This run uses the IHP SG13G2 PDK with a modified .lib file. The gates' delay, capacitance and power values were changed, so the results differ from those of the original IHP SG13G2. The other PDK files (.lef, .gds, wire RC) are unchanged.

$ cat src/rtl/triplet_packer.sv
// rtl/triplet_packer.sv - packs a byte stream into padded (a, b, c) triplets for the minimum stage
// and tracks the stage's fixed latency so the consumer knows when d is valid.
module triplet_packer #(
  parameter int W     = 8,
  parameter int LAT   = 2,
  parameter int CNT_W = 16
) (
  input  logic             clk,
  input  logic             rst,
  input  logic [W-1:0]     in_data,
  input  logic             in_valid,
  input  logic             in_last,
  output logic             in_ready,
  output logic [W-1:0]     a,
  output logic [W-1:0]     b,
  output logic [W-1:0]     c,
  output logic             abc_valid,
  output logic             res_valid,
  output logic [CNT_W-1:0] trip_cnt
);

  typedef enum logic [1:0] {
    S_A = 2'd0,
    S_B = 2'd1,
    S_C = 2'd2
  } state_t;

  // All-ones can never win a minimum, so it is a neutral pad.
  localparam logic [W-1:0]     PAD     = {W{1'b1}};
  localparam logic [CNT_W-1:0] CNT_ONE = {{(CNT_W-1){1'b0}}, 1'b1};

  state_t         state;
  state_t         state_nxt;
  logic [W-1:0]   sa;
  logic [W-1:0]   sb;
  logic           accept;
  logic           emit;
  logic [W-1:0]   ea;
  logic [W-1:0]   eb;
  logic [W-1:0]   ec;
  logic [LAT-1:0] res_pipe;

  assign accept    = in_valid && in_ready;
  assign res_valid = res_pipe[LAT-1];

  always_comb begin
    state_nxt = state;
    emit      = 1'b0;
    ea        = in_data;
    eb        = PAD;
    ec        = PAD;
    if (accept) begin
      case (state)
        S_A: begin
          if (in_last) begin
            emit      = 1'b1;
            state_nxt = S_A;
          end else begin
            state_nxt = S_B;
          end
        end
        S_B: begin
          ea = sa;
          eb = in_data;
          if (in_last) begin
            emit      = 1'b1;
            state_nxt = S_A;
          end else begin
            state_nxt = S_C;
          end
        end
        S_C: begin
          ea        = sa;
          eb        = sb;
          ec        = in_data;
          emit      = 1'b1;
          state_nxt = S_A;
        end
        default: state_nxt = S_A;
      endcase
    end
  end

  always_ff @(posedge clk) begin
    if (rst) begin
      state     <= S_A;
      sa        <= '0;
      sb        <= '0;
      a         <= '0;
      b         <= '0;
      c         <= '0;
      abc_valid <= 1'b0;
      trip_cnt  <= '0;
      in_ready  <= 1'b0;
      res_pipe  <= '0;
    end else begin
      // No backpressure downstream, so ready stays up once out of reset.
      in_ready  <= 1'b1;
      state     <= state_nxt;
      abc_valid <= emit;
      if (accept && state == S_A) sa <= in_data;
      if (accept && state == S_B) sb <= in_data;
      if (emit) begin
        a        <= ea;
        b        <= eb;
        c        <= ec;
        trip_cnt <= trip_cnt + CNT_ONE;
      end
      res_pipe[0] <= abc_valid;
      for (int i = 1; i < LAT; i++) res_pipe[i] <= res_pipe[i-1];
    end
  end

endmodule

$ cat config.mk
export PLATFORM = ihp-sg13g2
export DESIGN_NAME = triplet_packer
export DESIGN_NICKNAME = d
export VERILOG_FILES = /design/src/rtl/triplet_packer.sv
export SDC_FILE = /design/constraint.sdc
export NUM_CORES = 1
export LEC_CHECK = 0
export ABC_AREA = 1
export ABC_CLOCK_PERIOD_IN_PS = 3100
export BUFFER_PORTS_ARGS = -buffer_cell sg13g2_buf_4
export CELL_PAD_IN_SITES_DETAIL_PLACEMENT = 1
export CELL_PAD_IN_SITES_GLOBAL_PLACEMENT = 1
export CORE_MARGIN = 20
export CORE_UTILIZATION = 30
export DETAILED_ROUTE_END_ITERATION = 7
export LIB_FILES = /design/modified/sg13g2_stdcell_typ_1p20V_25C.lib
export PLACE_DENSITY_LB_ADDON = 0.1
export RECOVER_POWER = 100
export SLEW_MARGIN = 20
export SYNTH_ARGS = -nofsm -noshare
export SYNTH_HDL_FRONTEND = slang
export SYNTH_SLANG_ARGS = --single-unit
$ cat constraint.sdc
create_clock -name clk -period 3.1 [get_ports clk]
set_input_delay 0.62 -clock clk [delete_from_list [all_inputs] [get_ports clk]]
set_output_delay 0.62 -clock clk [all_outputs]
set_load 0.05 [all_outputs]
$ cat ihp-sg13g2_excerpts/config.mk
# Excerpt of ihp-sg13g2/config.mk
# A value set with ?= is a default, which the design's own settings replace.
export DONT_USE_CELLS += \
sg13g2_lgcp_1 \
sg13g2_sighold \
sg13g2_slgcp_1 \
sg13g2_dfrbp_2
export IO_PLACER_V ?= Metal2
export IO_PLACER_H ?= Metal3
export CORE_MARGIN ?= 17.5
export PLACE_DENSITY ?= 0.65
export MIN_ROUTING_LAYER    ?= Metal2
export MAX_ROUTING_LAYER    ?= Metal5
$ cat ihp-sg13g2_excerpts/tech.lef
# Excerpt of ihp-sg13g2/lef/sg13g2_tech.lef
LAYER Metal1
  TYPE ROUTING ;
  DIRECTION HORIZONTAL ;
  PITCH 0.42 ;
  WIDTH 0.16 ;
END Metal1
LAYER Metal2
  TYPE ROUTING ;
  DIRECTION VERTICAL ;
  PITCH 0.48 ;
  WIDTH 0.20 ;
END Metal2
LAYER Metal3
  TYPE ROUTING ;
  DIRECTION HORIZONTAL ;
  PITCH 0.42 ;
  WIDTH 0.20 ;
END Metal3
LAYER Metal4
  TYPE ROUTING ;
  DIRECTION VERTICAL ;
  PITCH 0.48 ;
  WIDTH 0.20 ;
END Metal4
LAYER Metal5
  TYPE ROUTING ;
  DIRECTION HORIZONTAL ;
  PITCH 0.42 ;
  WIDTH 0.20 ;
END Metal5
# Excerpt of ihp-sg13g2/lef/sg13g2_stdcell.lef
SITE CoreSite
  CLASS CORE ;
  SIZE 0.48 BY 3.78 ;
END CoreSite
$ cat ihp-sg13g2_excerpts/setRC.tcl
# Excerpt of ihp-sg13g2/setRC.tcl
# Resistance in kohm and capacitance in pF, per um of wire. Final timing uses extracted values instead.
set_layer_rc -layer Metal2 -resistance 2.53519E-03 -capacitance 1.69121E-04
set_layer_rc -layer Metal3 -resistance 1.54329E-03 -capacitance 1.82832E-04
set_layer_rc -layer Metal4 -resistance 6.31424E-04 -capacitance 1.66454E-04
set_layer_rc -layer Metal5 -resistance 6.84051E-04 -capacitance 8.57431E-05
set_wire_rc -signal -resistance 2.07259E-03 -capacitance 1.73072E-04
set_wire_rc -clock -resistance 2.48603E-03 -capacitance 1.44812E-04
$ cat ihp-sg13g2_excerpts/modified/cells.lib
/* modified .lib: these are not the original PDK's values */
/* An excerpt, not the whole library; the values are the modified ones that the flow read. It holds,
   for a selection of cell families, the type with the most instances after synthesis of run 1. It
   also covers part of the worst setup path after synthesis of run 1. Delay tables are given for
   some arcs of that path, cut to the rows and columns near its slews and loads. Further tables are
   examples, with their first few index points only. Everything else is left out. */
/* /design/modified/sg13g2_stdcell_typ_1p20V_25C.lib (modified) */
library (sg13g2_stdcell_typ_1p20V_25C) {
  delay_model : table_lookup;
  capacitive_load_unit (1,pf);
  leakage_power_unit : "1pW";
  time_unit : "1ns";
  voltage_unit : "1V";
  nom_voltage : 1.2;
  power_lut_template (POWER_7x7ds1) {
    variable_1 : input_transition_time;
    variable_2 : total_output_net_capacitance;
  }
  lu_table_template (TIMING_DELAY_7x7ds1) {
    variable_1 : input_net_transition;
    variable_2 : total_output_net_capacitance;
  }
  power_lut_template (passive_POWER_7x1ds1) {
    variable_1 : input_transition_time;
  }
  cell (sg13g2_a21oi_1) {
    area : 9.072;
    cell_leakage_power : 116.767;
    pin (Y) {
      direction : "output";
      function : "!((A1*A2)+B1)";
      timing () {
        related_pin : "A1";
        timing_sense : negative_unate;
        timing_type : combinational;
        cell_rise (TIMING_DELAY_7x7ds1) {
          index_1 ("0.0186, 0.0966");
          index_2 ("0.001, 0.0234, 0.039");
          values ( \
            "0.0656743, 0.250184, 0.37623", \
            "0.101707, 0.295627, 0.422267" \
          );
        }
      }
    }
    pin (A1) {
      direction : "input";
      capacitance : 0.00394824;
    }
    pin (A2) {
      direction : "input";
      capacitance : 0.00399483;
    }
    pin (B1) {
      direction : "input";
      capacitance : 0.00377056;
    }
  }
  cell (sg13g2_buf_1) {
    area : 7.2576;
    cell_leakage_power : 92.6663;
    pin (X) {
      direction : "output";
      function : "A";
      timing () {
        related_pin : "A";
        timing_sense : positive_unate;
        timing_type : combinational;
        cell_rise (TIMING_DELAY_7x7ds1) {
          index_1 ("0.0186, 0.0966, 0.174");
          index_2 ("0.001, 0.0234");
          values ( \
            "0.0879706, 0.204108", \
            "0.146865, 0.264134", \
            "0.183705, 0.302279" \
          );
        }
      }
    }
    pin (A) {
      direction : "input";
      capacitance : 0.00242183;
    }
  }
  cell (sg13g2_dfrbpq_1) {
    area : 48.9888;
    cell_leakage_power : 367.572;
    pin (Q) {
      direction : "output";
      function : "IQ";
      timing () {
        related_pin : "CLK";
        timing_sense : non_unate;
        timing_type : rising_edge;
        cell_rise (TIMING_DELAY_7x7ds1) {
          index_1 ("0.0186, 0.0966");
          index_2 ("0.001, 0.0234, 0.039");
          values ( \
            "0.196953, 0.279161, 0.333739", \
            "0.244293, 0.327225, 0.381949" \
          );
        }
      }
    }
    pin (CLK) {
      direction : "input";
      capacitance : 0.00279738;
      internal_power () {
        rise_power (passive_POWER_7x1ds1) {
          index_1 ("0.0186, 0.0966");
          values ( \
            "0.0140294, 0.0135388" \
          );
        }
      }
    }
    pin (D) {
      direction : "input";
      capacitance : 0.00143382;
    }
    pin (RESET_B) {
      direction : "input";
      capacitance : 0.00513753;
    }
    ff (IQ,IQN) {
      clear : "RESET_B'";
      clocked_on : "CLK";
      next_state : "D";
    }
  }
  cell (sg13g2_inv_1) {
    area : 5.4432;
    cell_leakage_power : 45.9923;
    pin (Y) {
      direction : "output";
      function : "!(A)";
      timing () {
        related_pin : "A";
        timing_sense : negative_unate;
        timing_type : combinational;
        cell_fall (TIMING_DELAY_7x7ds1) {
          index_1 ("0.0186, 0.0966");
          index_2 ("0.001, 0.0234");
          values ( \
            "0.0254513, 0.0923497", \
            "0.0507958, 0.150848" \
          );
        }
      }
      internal_power () {
        related_pin : "A";
        rise_power (POWER_7x7ds1) {
          index_1 ("0.0186, 0.0966");
          index_2 ("0.001, 0.0234, 0.039");
          values ( \
            "0.00173094, 0.00222588, 0.00221908", \
            "0.00173043, 0.00195037, 0.00203776" \
          );
        }
      }
    }
    pin (A) {
      direction : "input";
      capacitance : 0.0029248;
    }
  }
  cell (sg13g2_nand2_1) {
    area : 7.2576;
    cell_leakage_power : 72.3086;
    pin (Y) {
      direction : "output";
      function : "!(A*B)";
    }
    pin (A) {
      direction : "input";
      capacitance : 0.00363627;
    }
    pin (B) {
      direction : "input";
      capacitance : 0.00375243;
    }
  }
  cell (sg13g2_nand2_2) {
    area : 10.8864;
    pin (Y) {
      direction : "output";
      function : "!(A*B)";
      timing () {
        related_pin : "A";
        timing_sense : negative_unate;
        timing_type : combinational;
        cell_fall (TIMING_DELAY_7x7ds1) {
          index_1 ("0.0186, 0.0966, 0.174, 0.3294");
          index_2 ("0.001, 0.0468");
          values ( \
            "0.0499662, 0.231277", \
            "0.0875956, 0.305793", \
            "0.108827, 0.370517", \
            "0.137404, 0.472351" \
          );
        }
      }
    }
    pin (A) {
      direction : "input";
      capacitance : 0.00704544;
    }
    pin (B) {
      direction : "input";
      capacitance : 0.00719854;
    }
  }
  cell (sg13g2_nor2_1) {
    area : 7.2576;
    cell_leakage_power : 77.9481;
    pin (Y) {
      direction : "output";
      function : "!(A+B)";
      timing () {
        related_pin : "B";
        timing_sense : negative_unate;
        timing_type : combinational;
        cell_rise (TIMING_DELAY_7x7ds1) {
          index_1 ("0.0186, 0.0966, 0.174");
          index_2 ("0.001, 0.0234, 0.039");
          values ( \
            "0.0474946, 0.224965, 0.345689", \
            "0.0781465, 0.272272, 0.393131", \
            "0.0947034, 0.316842, 0.439425" \
          );
        }
      }
      internal_power () {
        related_pin : "B";
        rise_power (POWER_7x7ds1) {
          index_1 ("0.0186, 0.0966, 0.174");
          index_2 ("0.001, 0.0234");
          values ( \
            "0.0023832, 0.00282896", \
            "0.0022942, 0.00255872", \
            "0.00245861, 0.00253512" \
          );
        }
      }
    }
    pin (A) {
      direction : "input";
      capacitance : 0.00349678;
    }
    pin (B) {
      direction : "input";
      capacitance : 0.00335692;
    }
  }
  cell (sg13g2_nor2b_1) {
    area : 9.072;
    pin (Y) {
      direction : "output";
      function : "!(A+!B_N)";
      timing () {
        related_pin : "A";
        timing_sense : negative_unate;
        timing_type : combinational;
        cell_fall (TIMING_DELAY_7x7ds1) {
          index_1 ("0.0966, 0.174");
          index_2 ("0.001, 0.0234");
          values ( \
            "0.0577261, 0.160516", \
            "0.0730049, 0.206561" \
          );
        }
      }
    }
    pin (A) {
      direction : "input";
      capacitance : 0.003362;
    }
    pin (B_N) {
      direction : "input";
      capacitance : 0.00260582;
    }
  }
  cell (sg13g2_nor4_2) {
    area : 21.7728;
    pin (Y) {
      direction : "output";
      function : "!(A+B+C+D)";
      timing () {
        related_pin : "C";
        timing_sense : negative_unate;
        timing_type : combinational;
        cell_rise (TIMING_DELAY_7x7ds1) {
          index_1 ("0.0186, 0.0966");
          index_2 ("0.001, 0.0468, 0.078");
          values ( \
            "0.122596, 0.491118, 0.73827", \
            "0.154321, 0.526123, 0.774023" \
          );
        }
      }
    }
    pin (A) {
      direction : "input";
      capacitance : 0.00662271;
    }
    pin (B) {
      direction : "input";
      capacitance : 0.00657473;
    }
    pin (C) {
      direction : "input";
      capacitance : 0.00652287;
    }
    pin (D) {
      direction : "input";
      capacitance : 0.00636407;
    }
  }
  cell (sg13g2_o21ai_1) {
    area : 9.072;
    cell_leakage_power : 83.5824;
    pin (Y) {
      direction : "output";
      function : "!((A1+A2)*B1)";
      timing () {
        related_pin : "A1";
        timing_sense : negative_unate;
        timing_type : combinational;
        cell_rise (TIMING_DELAY_7x7ds1) {
          index_1 ("0.0186, 0.0966, 0.174");
          index_2 ("0.001, 0.0234");
          values ( \
            "0.0922413, 0.308605", \
            "0.131581, 0.353324", \
            "0.15716, 0.391596" \
          );
        }
      }
    }
    pin (A1) {
      direction : "input";
      capacitance : 0.00414701;
    }
    pin (A2) {
      direction : "input";
      capacitance : 0.00410894;
    }
    pin (B1) {
      direction : "input";
      capacitance : 0.00394784;
    }
  }
  cell (sg13g2_or2_1) {
    area : 9.072;
    cell_leakage_power : 101.108;
    pin (X) {
      direction : "output";
      function : "(A+B)";
      timing () {
        related_pin : "A";
        timing_sense : positive_unate;
        timing_type : combinational;
        cell_rise (TIMING_DELAY_7x7ds1) {
          index_1 ("0.0186, 0.0966, 0.174");
          index_2 ("0.001, 0.0234");
          values ( \
            "0.0665127, 0.144362", \
            "0.110366, 0.188833", \
            "0.138646, 0.21814" \
          );
        }
      }
    }
    pin (A) {
      direction : "input";
      capacitance : 0.00291312;
    }
    pin (B) {
      direction : "input";
      capacitance : 0.0027106;
    }
  }
  cell (sg13g2_tiehi) {
    area : 7.2576;
    cell_leakage_power : 51.6788;
    pin (L_HI) {
      direction : "output";
      function : "1";
    }
  }
}
Results with the modified .lib:
### Cells and area after synthesis of run 1, for the excerpt's cell types

Instances and area
* nor2_1: number 64, total area 464.5 µm²
* inv_1: number 64, total area 348.4 µm²
* dfrbpq_1: number 62, total area 3037.3 µm²
* a21oi_1: number 17, total area 154.2 µm²
* nand2_1: number 14, total area 101.6 µm²
* buf_1: number 9, total area 65.3 µm²
* o21ai_1: number 8, total area 72.6 µm²
* nor2b_1: number 4, total area 36.3 µm²
* nand2_2: number 2, total area 21.8 µm²
* nor4_2: number 1, total area 21.8 µm²
* or2_1: number 1, total area 9.1 µm²
* tiehi: number 1, total area 7.3 µm²
* types not in the excerpt (10): number 65, total area 687.3 µm²
* total: number 312, total area 5027.3 µm²

### Slew, load and delay along the worst setup path after synthesis of run 1

Ideal clock, no wire load.

* kind: input -> register
* arrival at the input port: 0.6200 ns

Arc by arc
* nand2_2: pins A -> Y, transitions rise -> fall, input slew 0.0000 ns, fanout 6, output load 0.0247 pF, arc delay 0.1303 ns
* nor2_2: pins A -> Y, transitions fall -> rise, input slew 0.2105 ns, fanout 9, output load 0.0369 pF, arc delay 0.2858 ns
* nor2_2: pins A -> Y, transitions rise -> fall, input slew 0.2451 ns, fanout 4, output load 0.0162 pF, arc delay 0.1569 ns
* nor2_1: pins B -> Y, transitions fall -> rise, input slew 0.1071 ns, fanout 1, output load 0.0030 pF, arc delay 0.0979 ns
* inv_1: pins A -> Y, transitions rise -> fall, input slew 0.0808 ns, fanout 2, output load 0.0100 pF, arc delay 0.0831 ns
* nor4_2: pins C -> Y, transitions fall -> rise, input slew 0.0612 ns, fanout 3, output load 0.0140 pF, arc delay 0.2452 ns
* nand2_2: pins A -> Y, transitions rise -> fall, input slew 0.2595 ns, fanout 4, output load 0.0155 pF, arc delay 0.2202 ns
* nor3_2: pins C -> Y, transitions fall -> rise, input slew 0.1714 ns, fanout 2, output load 0.0069 pF, arc delay 0.1513 ns
* nor2b_1: pins A -> Y, transitions rise -> fall, input slew 0.1364 ns, fanout 1, output load 0.0035 pF, arc delay 0.0788 ns
* nor3_1: pins B -> Y, transitions fall -> rise, input slew 0.0535 ns, fanout 1, output load 0.0014 pF, arc delay 0.1158 ns

* arrival time: 2.1852 ns
* data required time: 2.9226 ns
* setup slack: 0.7374 ns

Results with the modified .lib:
==> results.md, run 1 <==
- Status: finished with violations
- Failing checks: max-fanout violations
- Tcrit/Tclk final: 80.20%
- Cells after Synth: 312
- Clk buf depth: 2
- Synth top area share: 60.42%
- Ant diodes: 0
- Max cap viols: 0
- Fill cells: 1,186
- Grt peak-use layer: Metal2
- Initial core utilization: 31.22%
- Fin. Hold Viols: 0
- Standard-cell row count: 33
- Clock Skew: 0.004765 ns
- Non-filler cells, final: 454
- PD cells: 347.0 nW/µm²
- Slew Limit Fails: 0
- DRT antenna net count: 0
- Leak: 515.6 nW
- Drt wl/cell: 23.45 µm
- Area grow syn2layout: 26.92%
- Post-CTS Setup Inserts: 0
- Netlist cell types: 22
- Largest net degree at the start of global routing: 17
- Worst IR Drop VDD: 2.610 mV
- TritonRoute pass-1 iters: 4
- Seq pwr share: 63.6%
- Synth Register Bits: 62
- Worst skew pair latency: 0.66 ns
- Worst slew margin: 82.33%
- N_taps: 0
- Most frequent cells in the layout: 66 x inv_1, 65 x nor2_1, 62 x dfrbpq_1, 62 x tiehi, 62 x buf_1
- DR iter-0 viols: 63
- Metal3 Usage GRT: 8.626%
- Final nets: 466
- Commonest non-fill, non-tap cell in the layout: inv_1
- Cell taking the most area after synthesis: dfrbpq_1
- Die area: 28,720 µm²
- Clk pwr share: 31.5%
- Clk pin slew, worst setup/hold paths: 0.07 ns
- # H-tree levels: 4
- Post-synthesis sequential area ratio: 60.42%
- DP HPWL: 8378 µm
- Placed insts: 435
- Post-CTS Hold Buffers: 0
- Vias per cell: 4.967
- GR Util Metal2: 13.47%
- Area contributors post-synth: dfrbpq_1 60%, nor2_1 9.2%, inv_1 6.9%
- Initial antenna violation count: 0
- Total Wirelength: 10,650 µm
- CTS sink cnt: 62
- Crit Path Category: flop to flop
- Total power draw: 2.214 mW
- Comb power frac: 4.9%
- Die Ht: 169.5 µm
- Post-CTS sizing: 0
- Vias in the first global route: 2,503
- Gpl congestion: 0.4933
- Buffers on Ports: 54
- Num ports: 55
- Post-Syn Area per Cell: 16.11 µm²
- Critical path fanouts, max: 6
- RSZ-0062 raised after global routing: no
- Fraction of layout cells with a size suffix above 1: 7.489%
- Sw frac: 14.21%
- Final setup vio count: 0
- Tmin final: 2.486 ns
- DRC: 0
- Slew @ Worst Pin: 0.4432 ns
- TritonCTS Buffers: 17
- Core area: 16,110 µm²
- Worst min path class: input pin to flop
- TritonCTS clock tree: built
- WP data arrival: 2.96 ns
- Max-fanout violation count: 1
- TNS Setup: 0 ns
- Die W: 169.5 µm
- Crit end category: flop
- Startpoint class of the critical path: flop
- Yosys warns: 1
- Global-route wire length before repair: 16,850 µm
- Worst path required time: 3.57 ns
- Total congestion overflow: 0
- F_max: 402.2 MHz
- Vias: 2,255
- Synthesized cell area: 5028 µm²
- CTS root buffer: buf_4
- P_sw: 0.3147 mW
- Metal4 Track Usage GR: 0%
- Internal power: 1.899 mW
- GRT Resource Usage Total: 5.379%
kinds of logic (layout without fill, tap and decap cells):
family	count (synthesis)	after routing	synth area share, %
AOI/OAI and AO/OA	44	44	9.268
buffers and inverters	74	155	8.517
DFF	62	62	60.42
other	1	62	0.1444
and+or+nand+nor	131	131	21.65
layout make-up:
cell class | instances | area, µm² | share of cell area, %
Clock buffer | 17 | 391.9 | 6.142
Clock inverter | 2 | 10.89 | 0.1706
Inverter | 64 | 348.4 | 5.459
Multi-Input combinational cell | 175 | 1548 | 24.25
Sequential cell | 62 | 3037 | 47.60
Tie cell | 62 | 450.0 | 7.051
Timing Repair Buffer | 72 | 595.1 | 9.326
worst max-delay path, stage by stage, from the launching register on:
cell	delay (ns)
dfrbpq_1	0.25
nand2_1	0.33
nor2_2	0.29
nor2_1	0.26
nor2_1	0.12
inv_1	0.10
nor4_2	0.28
nand2_2	0.26
nor2_1	0.18
nor2_1	0.09
nor3_1	0.14
registers in the layout, indices dropped and copies added (netlist names):
name,count
in_ready,1
b,8
trip_cnt,16
abc_valid,1
res_pipe,2
state,2
c,8
sb,8
a,8
sa,8
power by group through the flow:
stage                     clock network (mW)  logic (mW)  registers (mW)
after floorplan                            0      0.0474            1.46
after global placement                     0       0.121            1.44
after detailed placement                   0       0.123            1.44
after CTS                              0.722       0.123            1.41
after global routing                   0.753       0.120            1.41
final                                  0.697       0.109            1.41
stage by stage:
stage | setup WS [ns] | hold WS [ns] | utilization (%) | cell area [µm²]
after floorplan | 0.7374 | 0.3224 | - | 5470
after global placement | 0.4344 | 0.3293 | 39.16 | 6307
after detailed placement | 0.3345 | 0.3320 | 39.16 | 6307
after CTS | 0.7810 | 0.2255 | 41.66 | 6710
after global routing | 0.3412 | 0.2266 | 39.62 | 6381
final | 0.6137 | 0.2712 | 39.62 | 6381
worst paths after layout:
check | start | endpoint | slack, ns | cells after the start
max | in_ready | trip_cnt[14] | 0.61 | 10
min | in_data[6] | sa[6] | 0.27 | 3
max reg2reg | in_ready | trip_cnt[14] | 0.61 | 10
min reg2reg | res_pipe[0] | res_pipe[1] | 0.35 | 1
Yosys cell counts:
cell type	instances
or2_1	1
a221oi_1	9
dfrbpq_1	62
nor2b_2	1
nand2_1	14
nor2b_1	4
nor2_2	4
nand2_2	2
tiehi	1
o21ai_1	8
a21oi_1	17
nand3b_1	1
nand3_1	1
nor4_2	1
buf_4	1
buf_1	9
a22oi_1	10
nor3_2	1
nor4_1	2
nor2_1	64
inv_1	64
nor3_1	35
metal layers:
metal,wire length (µm),up-vias,part of all wire [%]
Metal1,-,1267,-
Metal2,5787,982,54
Metal3,4814,6,45
Metal4,45,0,0.42
Metal5,0,-,0
(Power assumes the default switching activity.)
==> inputs of run 2 (changes only) <==
ABC_AREA = 0   (was 1)
ABC_CLOCK_PERIOD_IN_PS = 2400   (was 3100)
clock period = 2.4 ns   (was 3.1 ns; I/O delays follow)
Results with the modified .lib:
==> run 2 against run 1 <==
Effect of this change: the flow still finishes with violations (max-fanout violations); clock-buffer cell count did not move; hold slack worse by 0.095 ns; critical path depth fell by 3; utilization up 0.19 points; synthesized cell count up 4.8%; area after synthesis increased by 8.6%; combinational power is 49% higher; register-to-register slack lost 0.36 ns; global-route usage about the same; cell area is 7.8% higher; critical path type unchanged.
==> results.md, run 2 <==
- Status: finished with violations (unchanged)
- Failing checks: max-fanout violations (unchanged)
- Critical path fanouts, max: 8 (was 6)
- Synth top area share: 55.63% (was 60.42%)
- # H-tree levels: 4 (unchanged)
- Slew Limit Fails: 0 (unchanged)
- Final instance area: 6877 µm² (was 6381 µm²)
- Clk pin slew, worst setup/hold paths: 0.07 ns (about the same)
- Place WS: 0.05374 ns (was 0.3345 ns)
- Startpoint class of the critical path: flop (unchanged)
- Commonest non-fill, non-tap cell in the layout: buf_1 (was inv_1)
- Tmin final: 2.148 ns (was 2.486 ns)
- Number of flip-flops in the largest register: 16 (unchanged)
- Most frequent cells in the layout: 76 x buf_1, 62 x dfrbpq_1, 62 x tiehi (was 66 x inv_1, 65 x nor2_1, 62 x dfrbpq_1, 62 x tiehi, 62 x buf_1)
- Cells after Synth: 327 (was 312)
- Total power draw: 2.883 mW (was 2.214 mW)
- Worst min path class: input pin to flop (unchanged)
- Initial core utilization: 31.61% (was 31.22%)
- Die Ht: 174.9 µm (was 169.5 µm)
- Slowest CP cell: buf_1 (was nand2_1)
- TritonCTS clock tree: built (unchanged)
- Worst skew pair latency: 0.65 ns (was 0.66 ns)
- Die W: 174.9 µm (was 169.5 µm)
- Crit end category: flop (unchanged)
- Core area: 17,270 µm² (was 16,110 µm²)
- WP data arrival: 2.64 ns (was 2.96 ns)
- Vias in the first global route: 2,753 (was 2,503)
- Reg2Reg Capture Point: c[1] (was trip_cnt[14])
- Fraction of layout cells with a size suffix above 1: 7.338% (was 7.489%)
- R2r setup slk: 0.25 ns (was 0.61 ns)
- Gpl congestion: 0.4882 (was 0.4933)
- Largest net degree at the start of global routing: 17 (unchanged)
- Placed Area: 6822 µm² (was 6307 µm²)
- Fin. Hold Viols: 0 (unchanged)
- Drt wl/cell: 24.45 µm (was 23.45 µm)
- Yosys warns: 1 (unchanged)
- Num ports: 55 (unchanged)
- Worst Slack Setup Final: 0.2521 ns (was 0.6137 ns)
- Worst Hold End: sb[1] (was sa[6])
- Netlist cell types: 31 (was 22)
- Worst-path cell chain: nor2b_1, o21ai_1, buf_8, buf_8, buf_1, buf_1, a21oi_1 (was nand2_1, nor2_2, nor2_1, nor2_1, inv_1, nor4_2, nand2_2, nor2_1, nor2_1, nor3_1)
- Main synth FF type: dfrbpq_1 (unchanged)
- Worst IR Drop VDD: 6.481 mV (was 2.610 mV)
- TritonCTS Buffers: 17 (unchanged)
- Commonest cells post-synth: 62 x dfrbpq_1, 45 x nor3_1, 44 x nand2_1, 40 x a21oi_1, 25 x o21ai_1 (was 64 x inv_1, 64 x nor2_1, 62 x dfrbpq_1, 35 x nor3_1, 17 x a21oi_1)
- TNS Setup: 0 ns (unchanged)
- Worst R2R Path Depth: 7 (was 10)
- Area contributors post-synth: dfrbpq_1 56%, nor3_1 7.5%, a21oi_1 6.6% (was dfrbpq_1 60%, nor2_1 9.2%, inv_1 6.9%)
- DP HPWL: 8903 µm (was 8378 µm)
- HP Start: in_data[1] (was in_data[6])
- Max-fanout violation count: 1 (unchanged)
- Synth Register Bits: 62 (unchanged)
- F_max: 465.6 MHz (was 402.2 MHz)
- Final nets: 489 (was 466)
- Post-CTS sizing: 0 (unchanged)
- Vias: 2,508 (was 2,255)
- CTS root buffer: buf_4 (unchanged)
- DRT antenna net count: 0 (unchanged)
- Die area: 30,590 µm² (was 28,720 µm²)
- Global-route wire length before repair: 18,370 µm (was 16,850 µm)
- Slew @ Worst Pin: 0.6075 ns (was 0.4432 ns)
- CTS sink cnt: 62 (unchanged)
- Buffers on Ports: 54 (unchanged)
- Max cap viols: 0 (unchanged)
- Crit Path Category: flop to flop (unchanged)
- Total congestion overflow: 0 (unchanged)
- Worst slew margin: 75.77% (was 82.33%)
- Cell taking the most area after synthesis: dfrbpq_1 (unchanged)
- Top-count cell post-synth: dfrbpq_1
- Post-CTS Hold Buffers: 0 (unchanged)
- Worst path required time: 2.89 ns (was 3.57 ns)
- Area grow syn2layout: 25.96% (was 26.92%)
- RSZ-0062 raised after global routing: no (unchanged)
- Post-CTS Setup Inserts: 0 (unchanged)
- Largest Register: trip_cnt (unchanged)
- DR iter-0 viols: 57 (was 63)
- Post-Syn Area per Cell: 16.70 µm² (was 16.11 µm²)
- Standard-cell row count: 34 (was 33)
- Final setup vio count: 0 (unchanged)
- DRC: 0 (unchanged)
- Post-synthesis sequential area ratio: 55.63% (was 60.42%)
- Reg2reg start: state[1] (was in_ready)
- WHS Path Cells: 3 (unchanged)
- CP peak stage delay: 0.36 ns (was 0.33 ns)
- Clk buf depth: 2 (unchanged)
- Synthesized cell area: 5460 µm² (was 5028 µm²)
- Crit path launch: state[1] (was in_ready)
- PD cells: 419.3 nW/µm² (was 347.0 nW/µm²)
- N_taps: 0 (unchanged)
- Ant diodes: 0 (unchanged)
- Total Wirelength: 11,660 µm (was 10,650 µm)
- GRT Resource Usage Total: 5.362% (was 5.379%)
- TritonRoute pass-1 iters: 4 (unchanged)
- Vias per cell: 5.258 (was 4.967)
- Leak: 556.9 nW (was 515.6 nW)
- Tcrit/Tclk final: 89.49% (was 80.20%)
- Clock Skew: 0.005032 ns (was 0.004765 ns)
- Initial antenna violation count: 0 (unchanged)
==> run 2: routing by layer <==
metal / vias to the layer above / wire [µm] / global-route usage, %
Metal5: - / 0 / 0
Metal4: 0 / 59 / 0
Metal3: 17 / 5355 / 8.910
Metal2: 1086 / 6248 / 12.99
Metal1: 1405 / - / -
==> run 2: how the worst max path moves through the flow <==
stage / endpoint / cells after the start / slack [ns]
floorplan: trip_cnt[12] / 5 / 0.58
global placement: b[6] / 6 / 0.30
detailed placement: a[4] / 9 / 0.05
CTS: a[4] / 8 / 0.27
global route: a[6] / 5 / 0.05
finish: c[1] / 7 / 0.25
==> run 2: final cells by class <==
type                       instances  area, µm²
clock inverter                     2      10.89
clock buffer                      17      391.9
sequential                        62       3037
multi-input combinational        227       2117
tie                               62      450.0
fill                            1258      10400
timing repair buffer              91      782.0
inverter                          16      87.09
==> run 2: cells by family after synthesis <==
| family | after synthesis | synth area share [%] |
|---|---|---|
| buffers and inverters | 37 | 5.118 |
| AOI/OAI and AO/OA | 69 | 11.70 |
| muxes | 7 | 2.326 |
| xor gates and xnor gates | 2 | 0.5317 |
| DFF | 62 | 55.63 |
| other | 1 | 0.1329 |
| and+or+nand+nor | 149 | 24.56 |
==> run 2: critical path: cells and delay by family (launching register included) <==
family,cells,cell delay (ns)
AND/OR/NAND/NOR,1,0.18
AO/OA/AOI/OAI,2,0.43
flip-flops,1,0.32
buffers and inverters,4,1.06
==> run 2: through the flow <==
stage	cells	hold slack (ns)	utilization, %
CTS	477	0.1582	41.83
global placement	457	0.3325	39.45
finish	477	0.1764	39.81
floorplan	388	0.3224	-
global route	477	0.1402	39.81
detailed placement	458	0.3365	39.50
==> run 2: report_power, final <==
| group | switching (mW) | internal, mW | total, mW |
|---|---|---|---|
| Combinational | 0.111 | 0.0508 | 0.162 |
| Clock | 0.303 | 0.602 | 0.906 |
| Sequential | 0.0120 | 1.80 | 1.82 |
==> inputs of run 3 (changes only) <==
ABC_CLOCK_PERIOD_IN_PS = 2720   (was 2400)
CORE_UTILIZATION = 48   (was 30)
clock period = 2.72 ns   (was 2.4 ns; I/O delays follow)
Results with the modified .lib:
==> run 3 against run 2 <==
Effect of this change: the run still ends with max-fanout violations unresolved; via count is 3.9% higher; first-iteration DRC count is 110% higher; clock power is 12% lower; die area is 30% lower; largest power group unchanged; highest routed layer unchanged.
==> results.md, run 3 (synthesis gave the netlist of run 2 again) <==
- Status: finished with violations (unchanged)
- Failing checks: max-fanout violations (unchanged)
- Worst hold-check slack: 0.2530 ns (was 0.1764 ns)
- Slew Limit Fails: 0 (unchanged)
- Slew @ Worst Pin: 0.7703 ns (was 0.6075 ns)
- Most frequent cells in the layout: 73 x buf_1, 62 x dfrbpq_1, 62 x tiehi (was 76 x buf_1, 62 x dfrbpq_1, 62 x tiehi)
- Post-CTS Hold Buffers: 0 (unchanged)
- Vias: 2,605 (was 2,508)
- Vias in the first global route: 2,827 (was 2,753)
- Tmin final: 2.201 ns (was 2.148 ns)
- DRT antenna net count: 0 (unchanged)
- Clk buf depth: 2 (unchanged)
- DRC: 0 (unchanged)
- Die W: 146.7 µm (was 174.9 µm)
- Number of flip-flops in the largest register: 16 (unchanged)
- CTS sink cnt: 62 (unchanged)
- Register Area: 3037 µm² (unchanged)
- CP endpoint: a[7] (was c[1])
- Commonest non-fill, non-tap cell in the layout: buf_1 (unchanged)
- Area grow syn2layout: 24.03% (was 25.96%)
- Core area: 10,830 µm² (was 17,270 µm²)
- Max-fanout violation count: 1 (unchanged)
- Multi-input gate area: 2119 µm² (was 2117 µm²)
- TritonCTS Buffers: 17 (unchanged)
- Post-CTS Setup Inserts: 0 (unchanged)
- Buffers on Ports: 54 (unchanged)
- R2r setup slk: 0.52 ns (was 0.25 ns)
- Fill cells: 762 (was 1,258)
- Ant diodes: 0 (unchanged)
- Reg2reg start: in_ready (was state[1])
- Standard-cell row count: 27 (was 34)
- Worst slew margin: 69.28% (was 75.77%)
- PD cells: 375.0 nW/µm² (was 419.3 nW/µm²)
- Worst path required time: 3.19 ns (was 2.89 ns)
- DR iter-0 viols: 120 (was 57)
- Die Ht: 146.7 µm (was 174.9 µm)
- Leak: 199.0 nW (was 556.9 nW)
- Initial antenna violation count: 0 (unchanged)
- Worst-path cell chain: nand2_1, a21oi_1, buf_1, o21ai_1, nor3_1 (was nor2b_1, o21ai_1, buf_8, buf_8, buf_1, buf_1, a21oi_1)
- Buffers and inverters on the worst path: 1 (was 4)
- Reg2Reg Capture Point: a[7] (was c[1])
- GRT Resource Usage Total: 7.654% (was 5.362%)
- RSZ-0062 raised after global routing: no (unchanged)
- Worst skew pair latency: 0.66 ns (was 0.65 ns)
- Vias per cell: 5.554 (was 5.258)
- N_taps: 0 (unchanged)
- Crit Path Category: flop to flop (unchanged)
- Family with the most delay on the worst path: compound AO/OA/AOI/OAI gates (was buffers and inverters)
- Fin. Hold Viols: 0 (unchanged)
- DP HPWL: 8918 µm (was 8903 µm)
- Global-route wire length before repair: 18,450 µm (was 18,370 µm)
- CTS root buffer: buf_4 (unchanged)
- CP peak stage delay: 0.56 ns (was 0.36 ns)
- Largest net degree at the start of global routing: 17 (unchanged)
- Tcrit/Tclk final: 80.91% (was 89.49%)
- Slowest CP cell: a21oi_1 (was buf_1)
- Worst IR Drop VDD: 3.125 mV (was 6.481 mV)
- Crit path launch: in_ready (was state[1])
- Die area: 21,510 µm² (was 30,590 µm²)
- Clk pin slew, worst setup/hold paths: 0.07 ns (about the same)
- TNS Setup: 0 ns (unchanged)
- Post-CTS sizing: 0 (unchanged)
- Clock Skew: 0.006650 ns (was 0.005032 ns)
- Largest Register: trip_cnt (unchanged)
- Total congestion overflow: 0 (unchanged)
- TritonCTS clock tree: built (unchanged)
- Drt wl/cell: 24.71 µm (was 24.45 µm)
- Crit end category: flop (unchanged)
- Worst path depth: 5 (was 7)
- Gpl congestion: 0.4883 (was 0.4882)
- Total Wirelength: 11,590 µm (was 11,660 µm)
- Final core occ: 62.54% (was 39.81%)
- Initial core utilization: 50.43% (was 31.61%)
- Final nets: 481 (was 489)
- Critical path fanouts, max: 7 (was 8)
- Worst R2R Path Depth: 5 (was 7)
- Num ports: 55 (unchanged)
- # H-tree levels: 4 (unchanged)
- Max cap viols: 0 (unchanged)
- Startpoint class of the critical path: flop (unchanged)
- Final setup vio count: 0 (unchanged)
- Fraction of layout cells with a size suffix above 1: 6.397% (was 7.338%)
- TritonRoute pass-1 iters: 4 (unchanged)
- F_max: 454.4 MHz (was 465.6 MHz)
- Worst min path class: input pin to flop (unchanged)
- WP data arrival: 2.67 ns (was 2.64 ns)
run 3: through the flow:
stage,instances,worst slack (ns),area [µm²],total power [mW]
after floorplan,388,0.8955,5902,1.729
after global placement,450,0.3808,6708,1.789
after detailed placement,450,0.2484,6708,1.794
after CTS,469,0.5301,7111,2.565
after global routing,469,0.2696,6771,2.598
final,469,0.5192,6771,2.539
run 3: final cells by class:
| type | instances | share of cell area (%) |
|---|---|---|
| clock buffer | 17 | 5.788 |
| clock inverter | 2 | 0.1608 |
| inverter | 16 | 1.286 |
| multi-input combinational | 227 | 31.30 |
| sequential | 62 | 44.86 |
| tie | 62 | 6.645 |
| timing repair buffer | 83 | 9.968 |
run 3: worst min path at each step:
stage	depth (start not counted)	from	endpoint
finish	3	in_data[0]	sa[0]
CTS	2	rst	trip_cnt[1]
global placement	1	res_pipe[0]	res_pipe[1]
floorplan	1	res_pipe[0]	res_pipe[1]
global route	3	in_data[0]	sb[0]
detailed placement	1	res_pipe[0]	res_pipe[1]
run 3: tightest hold or removal path, cell delays in order:
cell	delay, ns
buf_4	0.13
nand2_1	0.09
a21oi_1	0.09
run 3: where the power goes:
part | total, mW | switching, mW | internal (mW)
Combinational | 0.142 | 0.100 | 0.0414
Clock | 0.795 | 0.263 | 0.532
Sequential | 1.60 | 0.0109 | 1.59
Total | 2.54 | 0.374 | 2.16
run 3: per-layer routing:
metal	wire length (µm)	vias up	track usage, %
Metal2	6646	1180	20.09
Metal3	4773	32	11.57
Metal4	166	0	0
Metal5	0	-	0
Metal1	-	1393	-
